### src/rtl/trig_num_fifo.sv
// First-word-fall-through FIFO of {fill_type, trig_num} between the trigger manager and the command manager.
// It also flags a break in the trigger-number sequence and any write offered while the FIFO is full.
module trig_num_fifo #(
    parameter int DEPTH     = 16,
    parameter int AFULL_LVL = 12
) (
    input  logic        clk,
    input  logic        reset,
    input  logic        s_valid,
    output logic        s_ready,
    input  logic [23:0] s_trig_num,
    input  logic [1:0]  s_fill_type,
    output logic        m_valid,
    input  logic        m_ready,
    output logic [23:0] m_trig_num,
    output logic [1:0]  m_fill_type,
    output logic [8:0]  count,
    output logic        afull,
    output logic        seq_err,
    output logic        wr_drop
);

    localparam int AW = $clog2(DEPTH);

    logic [25:0]   mem [DEPTH];
    logic [25:0]   head_reg;
    logic [AW-1:0] wr_ptr_reg, wr_ptr_next;
    logic [AW-1:0] rd_ptr_reg, rd_ptr_next;
    logic [8:0]    count_reg, count_next;
    logic          s_ready_reg, m_valid_reg, afull_reg;
    logic          seq_err_reg, wr_drop_reg, armed_reg;
    logic [23:0]   last_num_reg;
    logic          wr_en, rd_en;

    // Handshakes qualify only with registered flags, so no input-to-output path exists.
    assign wr_en = s_valid && s_ready_reg;
    assign rd_en = m_ready && m_valid_reg;

    always_comb begin
        wr_ptr_next = wr_ptr_reg;
        rd_ptr_next = rd_ptr_reg;
        count_next  = count_reg;
        if (wr_en) wr_ptr_next = wr_ptr_reg + AW'(1);
        if (rd_en) rd_ptr_next = rd_ptr_reg + AW'(1);
        case ({wr_en, rd_en})
            2'b10:   count_next = count_reg + 9'd1;
            2'b01:   count_next = count_reg - 9'd1;
            default: count_next = count_reg;
        endcase
    end

    always_ff @(posedge clk or posedge reset) begin
        if (reset) begin
            wr_ptr_reg   <= '0;
            rd_ptr_reg   <= '0;
            count_reg    <= '0;
            s_ready_reg  <= 1'b0;
            m_valid_reg  <= 1'b0;
            afull_reg    <= 1'b0;
            seq_err_reg  <= 1'b0;
            wr_drop_reg  <= 1'b0;
            armed_reg    <= 1'b0;
            last_num_reg <= '0;
        end else begin
            wr_ptr_reg  <= wr_ptr_next;
            rd_ptr_reg  <= rd_ptr_next;
            count_reg   <= count_next;
            s_ready_reg <= (count_next != 9'(DEPTH));
            m_valid_reg <= (count_next != 9'd0);
            afull_reg   <= (count_next >= 9'(AFULL_LVL));
            if (s_valid && !s_ready_reg)
                wr_drop_reg <= 1'b1;
            if (wr_en) begin
                // Sequence wraps naturally at 24 bits, so 0xFFFFFF -> 0x000000 is accepted.
                if (armed_reg && (s_trig_num != last_num_reg + 24'd1))
                    seq_err_reg <= 1'b1;
                last_num_reg <= s_trig_num;
                armed_reg    <= 1'b1;
            end
        end
    end

    // Head register is read one cycle ahead from the next read address; a write landing
    // on that address (empty FIFO, or one entry being replaced) is bypassed straight in.
    always_ff @(posedge clk) begin
        if (wr_en)
            mem[wr_ptr_reg] <= {s_fill_type, s_trig_num};
        if (wr_en && (wr_ptr_reg == rd_ptr_next))
            head_reg <= {s_fill_type, s_trig_num};
        else
            head_reg <= mem[rd_ptr_next];
    end

    assign s_ready     = s_ready_reg;
    assign m_valid     = m_valid_reg;
    assign m_trig_num  = head_reg[23:0];
    assign m_fill_type = head_reg[25:24];
    assign count       = count_reg;
    assign afull       = afull_reg;
    assign seq_err     = seq_err_reg;
    assign wr_drop     = wr_drop_reg;

endmodule

### config.mk
export PLATFORM = asap7
export DESIGN_NAME = trig_num_fifo
export DESIGN_NICKNAME = d
export VERILOG_FILES = /design/src/rtl/trig_num_fifo.sv
export SDC_FILE = /design/constraint.sdc
export NUM_CORES = 1
export LEC_CHECK = 0
export ABC_AREA = 1
export BUFFER_PORTS_ARGS = -buffer_cell BUFx2_ASAP7_75t_R
export CORE_ASPECT_RATIO = 0.6
export CORE_MARGIN = 1
export CORE_UTILIZATION = 50
export CORNER = TC
export DETAILED_ROUTE_END_ITERATION = 10
export HOLD_SLACK_MARGIN = 2.0
export PLACE_DENSITY = 0.65
export SLEW_MARGIN = 0
export SYNTH_ARGS = -nofsm -noshare
export SYNTH_HDL_FRONTEND = slang
export SYNTH_SLANG_ARGS = --single-unit
### constraint.sdc
# times in ps, capacitances in fF
create_clock -name clk -period 592 [get_ports clk]
set_clock_uncertainty 20 [all_clocks]
set_input_delay 177.6 -clock clk [delete_from_list [all_inputs] [get_ports clk]]
set_output_delay 177.6 -clock clk [all_outputs]
set_load 5 [all_outputs]
==> results of run 1 <==
==> stage by stage <==
stage	instance area, um^2	instances
after CTS	340	2642
after detailed placement	325	2582
after global placement	325	2582
final	343	2651
after floorplan	326	2522
after global routing	343	2651
==> worst min-delay path by stage <==
stage                                        to  cells past startpoint  slack, ps
final                       seq_err$_DFFE_PP0P_                      1         36
after global placement      seq_err$_DFFE_PP0P_                      1         36
after CTS                   seq_err$_DFFE_PP0P_                      1         36
after global routing      armed_reg$_DFFE_PP0P_                      1         37
after detailed placement    seq_err$_DFFE_PP0P_                      1         36
after floorplan             seq_err$_DFFE_PP0P_                      1         34
==> critical path, delay by kind of cell, from the launching register on <==
family	cells	cell delay, ps
flops	1	78
buf+inv	2	64
compound gates	3	97
simple gates	2	28
==> power groups by stage <==
stage,registers (mW),logic [mW],clock network (mW)
floorplan,2.14,2.15,0
global placement,2.18,2.42,0
detailed placement,2.18,2.43,0
CTS,2.15,2.56,0.707
global route,2.18,2.74,0.734
finish,2.15,2.63,0.705
==> cell usage in the layout (no fill, tap or decap), drive strengths merged <==
master	instances
AOI21	153
OR4	5
DFFHQN	420
DFFASRHQN	47
NOR2	495
OA21	20
BUF	174
NAND2	56
AND3	40
NAND3	24
OR3	78
XOR2	48
CKINVDC	1
NOR3	7
AND4	1
XNOR2	10
AO21	721
INV	71
OAI21	18
FA	1
AND2	7
AO32	25
AO22	1
TIEHI	47
==> per-layer routing <==
metal | vias up | GRT usage (%)
M1 | 8198 | -
M2 | 12587 | 31.1
M3 | 1421 | 21.8
M4 | 103 | 2.50
M5 | 0 | 1.36
M6 | 0 | 0
M7 | - | 0
==> logic make-up after synthesis <==
kind of cell	synth area share, %
flops	43.3
buf+inv	6.27
compound gates	27.2
other cells	0.0135
fa+ha+maj	0.0630
xor+xnor	2.87
simple gates	20.3
==> synth_stat cells (9+ instances only) <==
master	count
NOR2x1	488
AOI21x1	153
INVx1	57
NAND2x2	9
NAND2x1	47
XOR2x2	48
AND3x1	40
OAI21x1	18
AO21x1	721
XNOR2x2	10
BUFx3	9
OR3x1	78
DFFASRHQNx1	47
NAND3x1	24
DFFHQNx1	420
BUFx2	226
OA21x2	20
AO32x1	25
==> layout make-up <==
class	instances	area, um^2
tie	47	2.06
clock inverter	8	0.962
inverter	61	3.03
clock buffer	36	10.0
tap	181	5.28
timing repair buffer	138	17.2
fill	3152	296
timing repair inverter	3	0.350
multi-input combinational	1710	163
sequential	467	140
==> timing repair <==
action	CTS	global route
endpoints found under the setup margin	26	26
resized for setup	53	34
gates cloned	9	7
setup buffers	7	3
pin swaps	8	12
==> qor.txt, run 1 <==
Mapped Cells: 2,476
R2r setup slk: 164 ps
Hold_sp: seq_err$_DFFE_PP0P_
Sw Share: 37.0%
Area contributors post-synth: DFFHQNx1 (38%), AO21x1 (19%), NOR2x1 (13%), AOI21x1 (5.5%), DFFASRHQNx1 (5.5%)
YS warnings: 1
Worst Reg-to-Reg Cells: 11
Yosys top cell by area: DFFHQNx1
First-pass GRT wire length: 11,200 um
Fin crit period: 604 ps
Peak VDD IR: 8870 uV
Rel. slew slack: 22.6%
Synth Register Bits: 467
Crit path cell chain: BUFx10, AO21x1, AO21x1, AND3x1, NOR2x1, AO32x1, BUFx3
Clk buf depth: 3
Startpoint Class: flop
Peak Freq: 1.66 GHz
Core ar.: 638 um^2
Reg clk slew, reported paths: 19 ps
Worst Path Arrival: 406 ps
Final hold vios: 0
FFs w/ async S/R, synth: 10.1%
Vias in the first global route: 19.1k
Highest routed layer: M5
Net Switching: 2.03 mW
Hold buffers post-CTS: 0
IO buf count: 69
Overall power: 5.49 mW
Total track usage: 11.6%
DRT iter0 DRCs: 542
Post-synthesis cell type count: 30
Clock share of power: 12.9%
Largest net degree at the start of global routing: 70
Post-route ant nets: 0
I/O pin cnt: 70
Crit-path max FO: 56
Vias: 22.3k
Crit path top cell by count: AO21x1
Dpl hpwl: 4160 um
Worst r2r dst: seq_err$_DFFE_PP0P_
P_int: 3.46 mW
Final Hold Slack: 36.2 ps
Critical path class: flop to output port
Predominant post-synthesis flop cell: DFFHQNx1
Critical Path Sink Type: output port
Die H: 21.7 um
Worst setup margin: -11.7 ps
Worst flop-to-flop path startpoint: last_num_reg[0]$_DFFE_PP0P_
Synth top area share: 37.8%
RSZ-0062 raised after global routing: true
WL M2: 3310 um
Die ar.: 757 um^2
Total grt overflow: 0
Residual DRC count: 0
Power Density: 16,000 nW/um^2
P_leak: 260 nW
Insertion delay of the later-clocked pin in the worst-skew pair: 99 ps
Worst setup path end: m_trig_num[15]
Sequential area share after synthesis: 43.3%
Placer Congestion: 0.571
Clock Root Buffer: BUFx8
Setup WS pre-CTS: 59.5 ps
Routed wl M3: 3430 um
NumNets Final: 2,483
Max reg flops: 416
Syn Area/Cell: 0.131 um^2
Area grow syn2layout: 5.77%
TritonCTS Buffers: 24
Failing checks: negative setup slack
Post-DR vias/cell: 8.42
Max-cap violations: 0
Final Setup Violations: 11
CTS tree: done
Initial Util: 50.8%
Reg power frac: 39.2%
DRT Wirelength: 7700 um
HP Class: flop to flop
Core Util, Final: 53.7%
Die Wd: 34.9 um
Critical path's largest stage delay: 78 ps
Outcome: finished, violations left
Worst slew pin tran: 248 ps
WL/cell: 2.90 um
H-tree levels: 1
Rows: 72
Max-slew violation count: 0
Slowest stage cell on the critical path: DFFHQNx3
Layout cell share with drive strength beyond 1: 12.0%
Diode count: 0
Logic pwr share: 48.0%
Post-Synthesis Cell Area: 324 um^2
Final setup TNS: -57.9 ps
DR pass1 iterations: 5
Worst Path Required: 394 ps
Final Cycle Share: 102%
Routed wl M4: 838 um
CTS Sinks: 467
Note: power is estimated with default switching activity, not from simulation.
==> inputs of run 2 (changes only) <==
CORE_ASPECT_RATIO = 1.25   (was 0.6)
SLEW_MARGIN = 40   (was 0)
==> run 2 against run 1 <==
The run still ends with negative setup slack unresolved; via count decreased by 4.1%; utilization shrank 0.98 points; clock power shrank 3.8%; worst hold slack is essentially flat; sequential power about the same; count of clock-buffer cells in the layout up 6; power decreased by 2.5%; final area decreased by 0.86%; critical endpoint is now m_trig_num[21]; highest routed layer unchanged.
==> qor.txt, run 2 (synthesized netlist as in run 1, its figures left out) <==
Top delay family on crit path: compound AO/OA/AOI/OAI gates
H-tree levels: 1 (unchanged)
Crit path top cell by count: AO21x1
Critical path's largest stage delay: 83 ps (+6 ps)
Die Wd: 24.8 um (-29%)
Final Cycle Share: 112% (+9.5 points)
Setup WS pre-CTS: 61.5 ps (+2.01 ps)
Area grow syn2layout: 4.86%
Crit-path max FO: 118 (+110%)
Worst Reg-to-Reg Cells: 7 (-4)
Critical path class: flop to output port
NumNets Final: 2,471 (-0.48%)
DRT iter0 DRCs: 409 (-25%)
Worst setup margin: -68.1 ps (-56.4 ps)
Vias: 21.4k (-4.1%)
Fin crit period: 660 ps (+56.4 ps)
Core Util, Final: 52.7% (-0.98 points)
Insertion delay of the later-clocked pin in the worst-skew pair: 96 ps (-3 ps)
Die ar.: 754 um^2 (-0.36%)
Dpl hpwl: 3940 um (-5.2%)
Clock Root Buffer: BUFx8
Hold path cells: 1 (unchanged)
Rel. slew slack: 24.6% (+2.0 points)
Post-DR vias/cell: 8.02 (-4.7%)
WL/cell: 2.64 um (-9.0%)
WL M2: 2790 um (-16%)
I/O pin cnt: 70 (unchanged)
DR pass1 iterations: 5 (unchanged)
TritonCTS Buffers: 25 (+4.2%)
Levels on crit path: 7 (unchanged)
Slowest stage cell on the critical path: DFFHQNx3
Initial Util: 50.3% (-0.49 points)
Most frequent cells in the layout: AO21x1 (721), NOR2x1 (488), DFFHQNx1 (417)
Total track usage: 11.0% (-0.65 points)
Finished layout cell area: 340 um^2 (-0.86%)
Residual DRC count: 0 (unchanged)
Overall power: 5.35 mW (-2.5%)
Final Hold Slack: 36.3 ps (+0.0484 ps)
HP Class: flop to flop
Routed wl M4: 605 um (-28%)
Placed cell area: 325 um^2 (about the same)
Final hold vios: 0 (unchanged)
CTS tree: done
IO buf count: 69 (unchanged)
Failing checks: negative setup slack
Diode count: 0 (unchanged)
Final Setup Violations: 22 (+11)
Post-route ant nets: 0 (unchanged)
Final setup TNS: -746 ps (-688 ps)
Max reg flops: 416 (unchanged)
P_leak: 253 nW (-2.4%)
Dpl cells: 2,608 (+1.0%)
First-pass GRT wire length: 10,600 um (-4.8%)
Placer Congestion: 0.541 (-5.2%)
Peak Freq: 1.51 GHz (-8.5%)
Reg clk slew, reported paths: 18 ps (about the same)
Critical Path Sink Type: output port
Die H: 30.5 um (+40%)
Storage element area: 140 um^2 (unchanged)
Multi-input gate area: 163 um^2 (about the same)
Outcome: finished, violations left
Rows: 105 (+46%)
Fillers: 3,214 (+2.0%)
Worst Path Arrival: 463 ps (+56 ps)
Power Density: 15,800 nW/um^2 (-1.6%)
Crit path cell chain: BUFx16f, AO21x1, AO21x1, NAND2x1, OA21x2, AO32x1, BUFx2
Peak VDD IR: 5510 uV (-38%)
Hold buffers post-CTS: 0 (unchanged)
Worst slew pin tran: 241 ps (-6.42 ps)
Max-cap violations: 0 (unchanged)
Worst Path Required: 394 ps (about the same)
CTS Sinks: 467 (unchanged)
Core ar.: 645 um^2 (+0.98%)
Max-slew violation count: 0 (unchanged)
WP buf/inv: 2 (unchanged)
Most common cell after layout, fill and taps aside: AO21x1
Largest net degree at the start of global routing: 119 (+70%)
Routed wl M3: 3560 um (+4.0%)
Startpoint Class: flop
Post-route non-filler standard cell count: 2,668 (+0.64%)
Total grt overflow: 0 (unchanged)
RSZ-0062 raised after global routing: true
Layout cell share with drive strength beyond 1: 11.6% (-0.47 points)
Vias in the first global route: 19.3k (+1.1%)
DRT Wirelength: 7050 um (-8.4%)
Clk buf depth: 3 (unchanged)
-- run 2: cell types whose count changed in the layout (fill, tap and decap cells not counted), sizes merged --
cell / change
INV: -6
BUF: -5
CKINVDC: -1
-- run 2: path summary, 6_finish.rpt --
path                                           from                      endpoint  slack (ps)
worst max-delay path                           flop                m_trig_num[21]         -68
worst min-delay path            seq_err$_DFFE_PP0P_           seq_err$_DFFE_PP0P_          36
worst max register to register    s_ready$_DFF_PP0_          mem[3][16]$_DFFE_PP_         173
worst min register to register  seq_err$_DFFE_PP0P_           seq_err$_DFFE_PP0P_          36
max in group asynchronous                     reset            count[1]$_DFF_PP0_         414
min in group asynchronous                     reset  last_num_reg[19]$_DFFE_PP0P_          84
-- run 2: what timing repair did --
item	CTS	global route
cloned	6	3
pin swaps	2	13
setup endpoints to repair	26	26
setup buffers	3	3
resized for setup	37	22
-- run 2: power breakdown --
part           leakage, nW  internal (mW)  switching (mW)  total, mW
logic                  132           1.26            1.27       2.52
clock network         15.9          0.357           0.321      0.678
registers              105           1.78           0.368       2.15
-- run 2: metal layers --
metal  vias up  global-route usage, %  share of wire [%]
M7           -                      0                  0
M6           0                      0                  0
M5           0                   1.28                1.3
M4          78                   1.72                8.6
M3        1053                   23.8                 51
M2       12092                   26.1                 40
M1        8174                      -                  -
-- run 2: layout make-up --
cell class | count | share of cell area, %
tap | 210 | 1.80
timing repair inverter | 1 | 0.0258
timing repair buffer | 127 | 4.20
clock buffer | 42 | 3.00
tie | 47 | 0.605
sequential | 467 | 41.3
clock inverter | 3 | 0.0773
inverter | 61 | 0.889
multi-input combinational | 1710 | 48.1
==> inputs of run 3 (changes only) <==
clock period = 810 ps   (was 592 ps; I/O delays follow)
==> run 3 against run 2 <==
The run now ends clean; sequential cell count stayed put; via count is 1.6% lower; final cell count is 0.15% lower; utilization is 0.061 points lower; sequential power is 27% lower; combinational power is 29% lower; largest cell class unchanged.
==> qor.txt, run 3 (synthesized netlist as in run 1, its figures left out) <==
Worst Reg-to-Reg Cells: 11 (+4)
Power Density: 11,300 nW/um^2 (-28%)
Vias: 21.1k (-1.6%)
Storage element area: 140 um^2 (unchanged)
H-tree levels: 1 (unchanged)
Die ar.: 754 um^2 (unchanged)
Largest net degree at the start of global routing: 148 (+24%)
Worst Path Arrival: 517 ps (+55 ps)
Insertion delay of the later-clocked pin in the worst-skew pair: 98 ps (+3 ps)
Fin crit period: 780 ps
IO buf count: 69 (unchanged)
Setup WS pre-CTS: 159 ps (+97.3 ps)
Postcts setup bufs: 0 (-3)
Dpl cells: 2,603 (-0.19%)
Most frequent cells in the layout: AO21x1 (721), NOR2x1 (488), DFFHQNx1 (417)
Most common cell after layout, fill and taps aside: AO21x1
DRT iter0 DRCs: 480 (+17%)
Final Hold Slack: 35.6 ps (-0.718 ps)
Final hold vios: 0 (unchanged)
DRT Wirelength: 6850 um (-2.9%)
HP Class: flop to flop
Most used routing layer: M2
CTS Sinks: 467 (unchanged)
Startpoint Class: flop
Worst setup margin: 29.8 ps (+97.9 ps)
M4 Use GR: 1.33% (-0.38 points)
NumNets Final: 2,469 (-0.081%)
Worst slew pin tran: 183 ps (-58.2 ps)
Area grow syn2layout: 4.74%
Peak Freq: 1.28 GHz
Multi-input gate area: 163 um^2 (unchanged)
DR pass1 iterations: 4 (-1)
First-pass GRT wire length: 10,500 um (-0.91%)
Layout cell share with drive strength beyond 1: 11.5% (-0.10 points)
Grt M2 use: 25.7% (-0.38 points)
Outcome: completed
Clock share of power: 12.7% (about the same)
Worst Path Required: 547 ps (+153 ps)
Crit-path max FO: 49 (-58%)
CTS tree: done
Peak VDD IR: 4730 uV (-14%)
Final setup TNS: 0 ps (+746 ps)
P_leak: 257 nW (+1.5%)
Dpl hpwl: 3990 um (+1.1%)
Sw Share: 36.7% (+0.14 points)
Post-route non-filler standard cell count: 2,664 (-0.15%)
Residual DRC count: 0 (unchanged)
Die H: 30.5 um (unchanged)
Rel. slew slack: 42.8% (+18 points)
Clock Root Buffer: BUFx8
Max-cap violations: 0 (unchanged)
CTS resizes: 0 (-100%)
Clk buf depth: 3 (unchanged)
Final Cycle Share: 96.3%
RSZ-0062 raised after global routing: false
Reg power frac: 41.1% (+0.9 points)
Logic pwr share: 46.2% (-1.0 points)
Post-DR vias/cell: 7.90 (-1.5%)
Die Wd: 24.8 um (unchanged)
Reg clk slew, reported paths: 18 ps (about the same)
M3 Use GR: 23.7% (-0.12 points)
Hold buffers post-CTS: 0 (unchanged)
Critical path class: flop to output port
Max reg flops: 416 (unchanged)
Placed cell area: 324 um^2 (-0.35%)
Core ar.: 645 um^2 (unchanged)
Final Setup Violations: 0 (-100%)
Net Switching: 1.41 mW (-28%)
Hold path cells: 1 (unchanged)
I/O pin cnt: 70 (unchanged)
Diode count: 0 (unchanged)
Vias in the first global route: 19.5k (+1.0%)
Total grt overflow: 0 (unchanged)
Total track usage: 10.8% (-0.19 points)
Placer Congestion: 0.536 (-0.92%)
Max-slew violation count: 0 (unchanged)
Fillers: 3,236 (+0.68%)
P_int: 2.44 mW (-28%)
Post-route ant nets: 0 (unchanged)
Finished layout cell area: 339 um^2 (-0.12%)
Rows: 105 (unchanged)
Initial Util: 50.3% (unchanged)
WL/cell: 2.57 um (-2.7%)
Critical Path Sink Type: output port
TritonCTS Buffers: 25 (unchanged)
[run 3: changes by cell type in the layout (fill, tap and decap cells not counted), sizes merged]
cell	before	now
INV	65	67
BUF	169	163
[run 3: power groups by stage]
stage / Combinational (mW) / Sequential (mW) / Clock, mW
after floorplan: 1.57 / 1.56 / 0
after global placement: 1.73 / 1.60 / 0
after detailed placement: 1.74 / 1.61 / 0
after CTS: 1.75 / 1.58 / 0.492
after global routing: 1.86 / 1.60 / 0.510
final: 1.78 / 1.58 / 0.488
[run 3: worst paths after layout]
check                                     from                      endpoint  slack (ps)
max                                       flop                m_trig_num[17]          30
min                        seq_err$_DFFE_PP0P_           seq_err$_DFFE_PP0P_          36
max reg2reg                  s_ready$_DFF_PP0_               afull$_DFF_PP0_         343
min reg2reg                seq_err$_DFFE_PP0P_           seq_err$_DFFE_PP0P_          36
max in group asynchronous                reset            count[8]$_DFF_PP0_         570
min in group asynchronous                reset  last_num_reg[22]$_DFFE_PP0P_         147
[run 3: metal layers]
layer | vias up | wire, um
M1 | 8168 | -
M3 | 977 | 3510
M7 | - | 0
M6 | 0 | 0
M5 | 0 | 84
M2 | 11831 | 2700
M4 | 79 | 553
[run 3: stage by stage]
step,utilization (%),power (mW)
5_1_grt,52.6,3.98
3_5_place_dp,50.3,3.35
6_report,52.6,3.85
2_1_floorplan,-,3.14
3_3_place_gp,50.2,3.33
4_1_cts,51.9,3.82
[run 3: area by class of cell]
type / instances / area share [%]
clock inverter: 6 / 0.163
sequential: 467 / 41.4
multi-input combinational: 1710 / 48.1
tie: 47 / 0.606
tap: 210 / 1.80
inverter: 61 / 0.851
timing repair buffer: 126 / 4.24
clock buffer: 37 / 2.84
[run 3: critical path, stage by stage, from the launching register on]
cell and delay (ps):
DFFHQNx3 100, BUFx6f 39, BUFx24 40, BUFx16f 43
AO21x1 29, AO21x1 24, NAND2x1 13, OA21x2 21
AO32x1 27, BUFx2 30
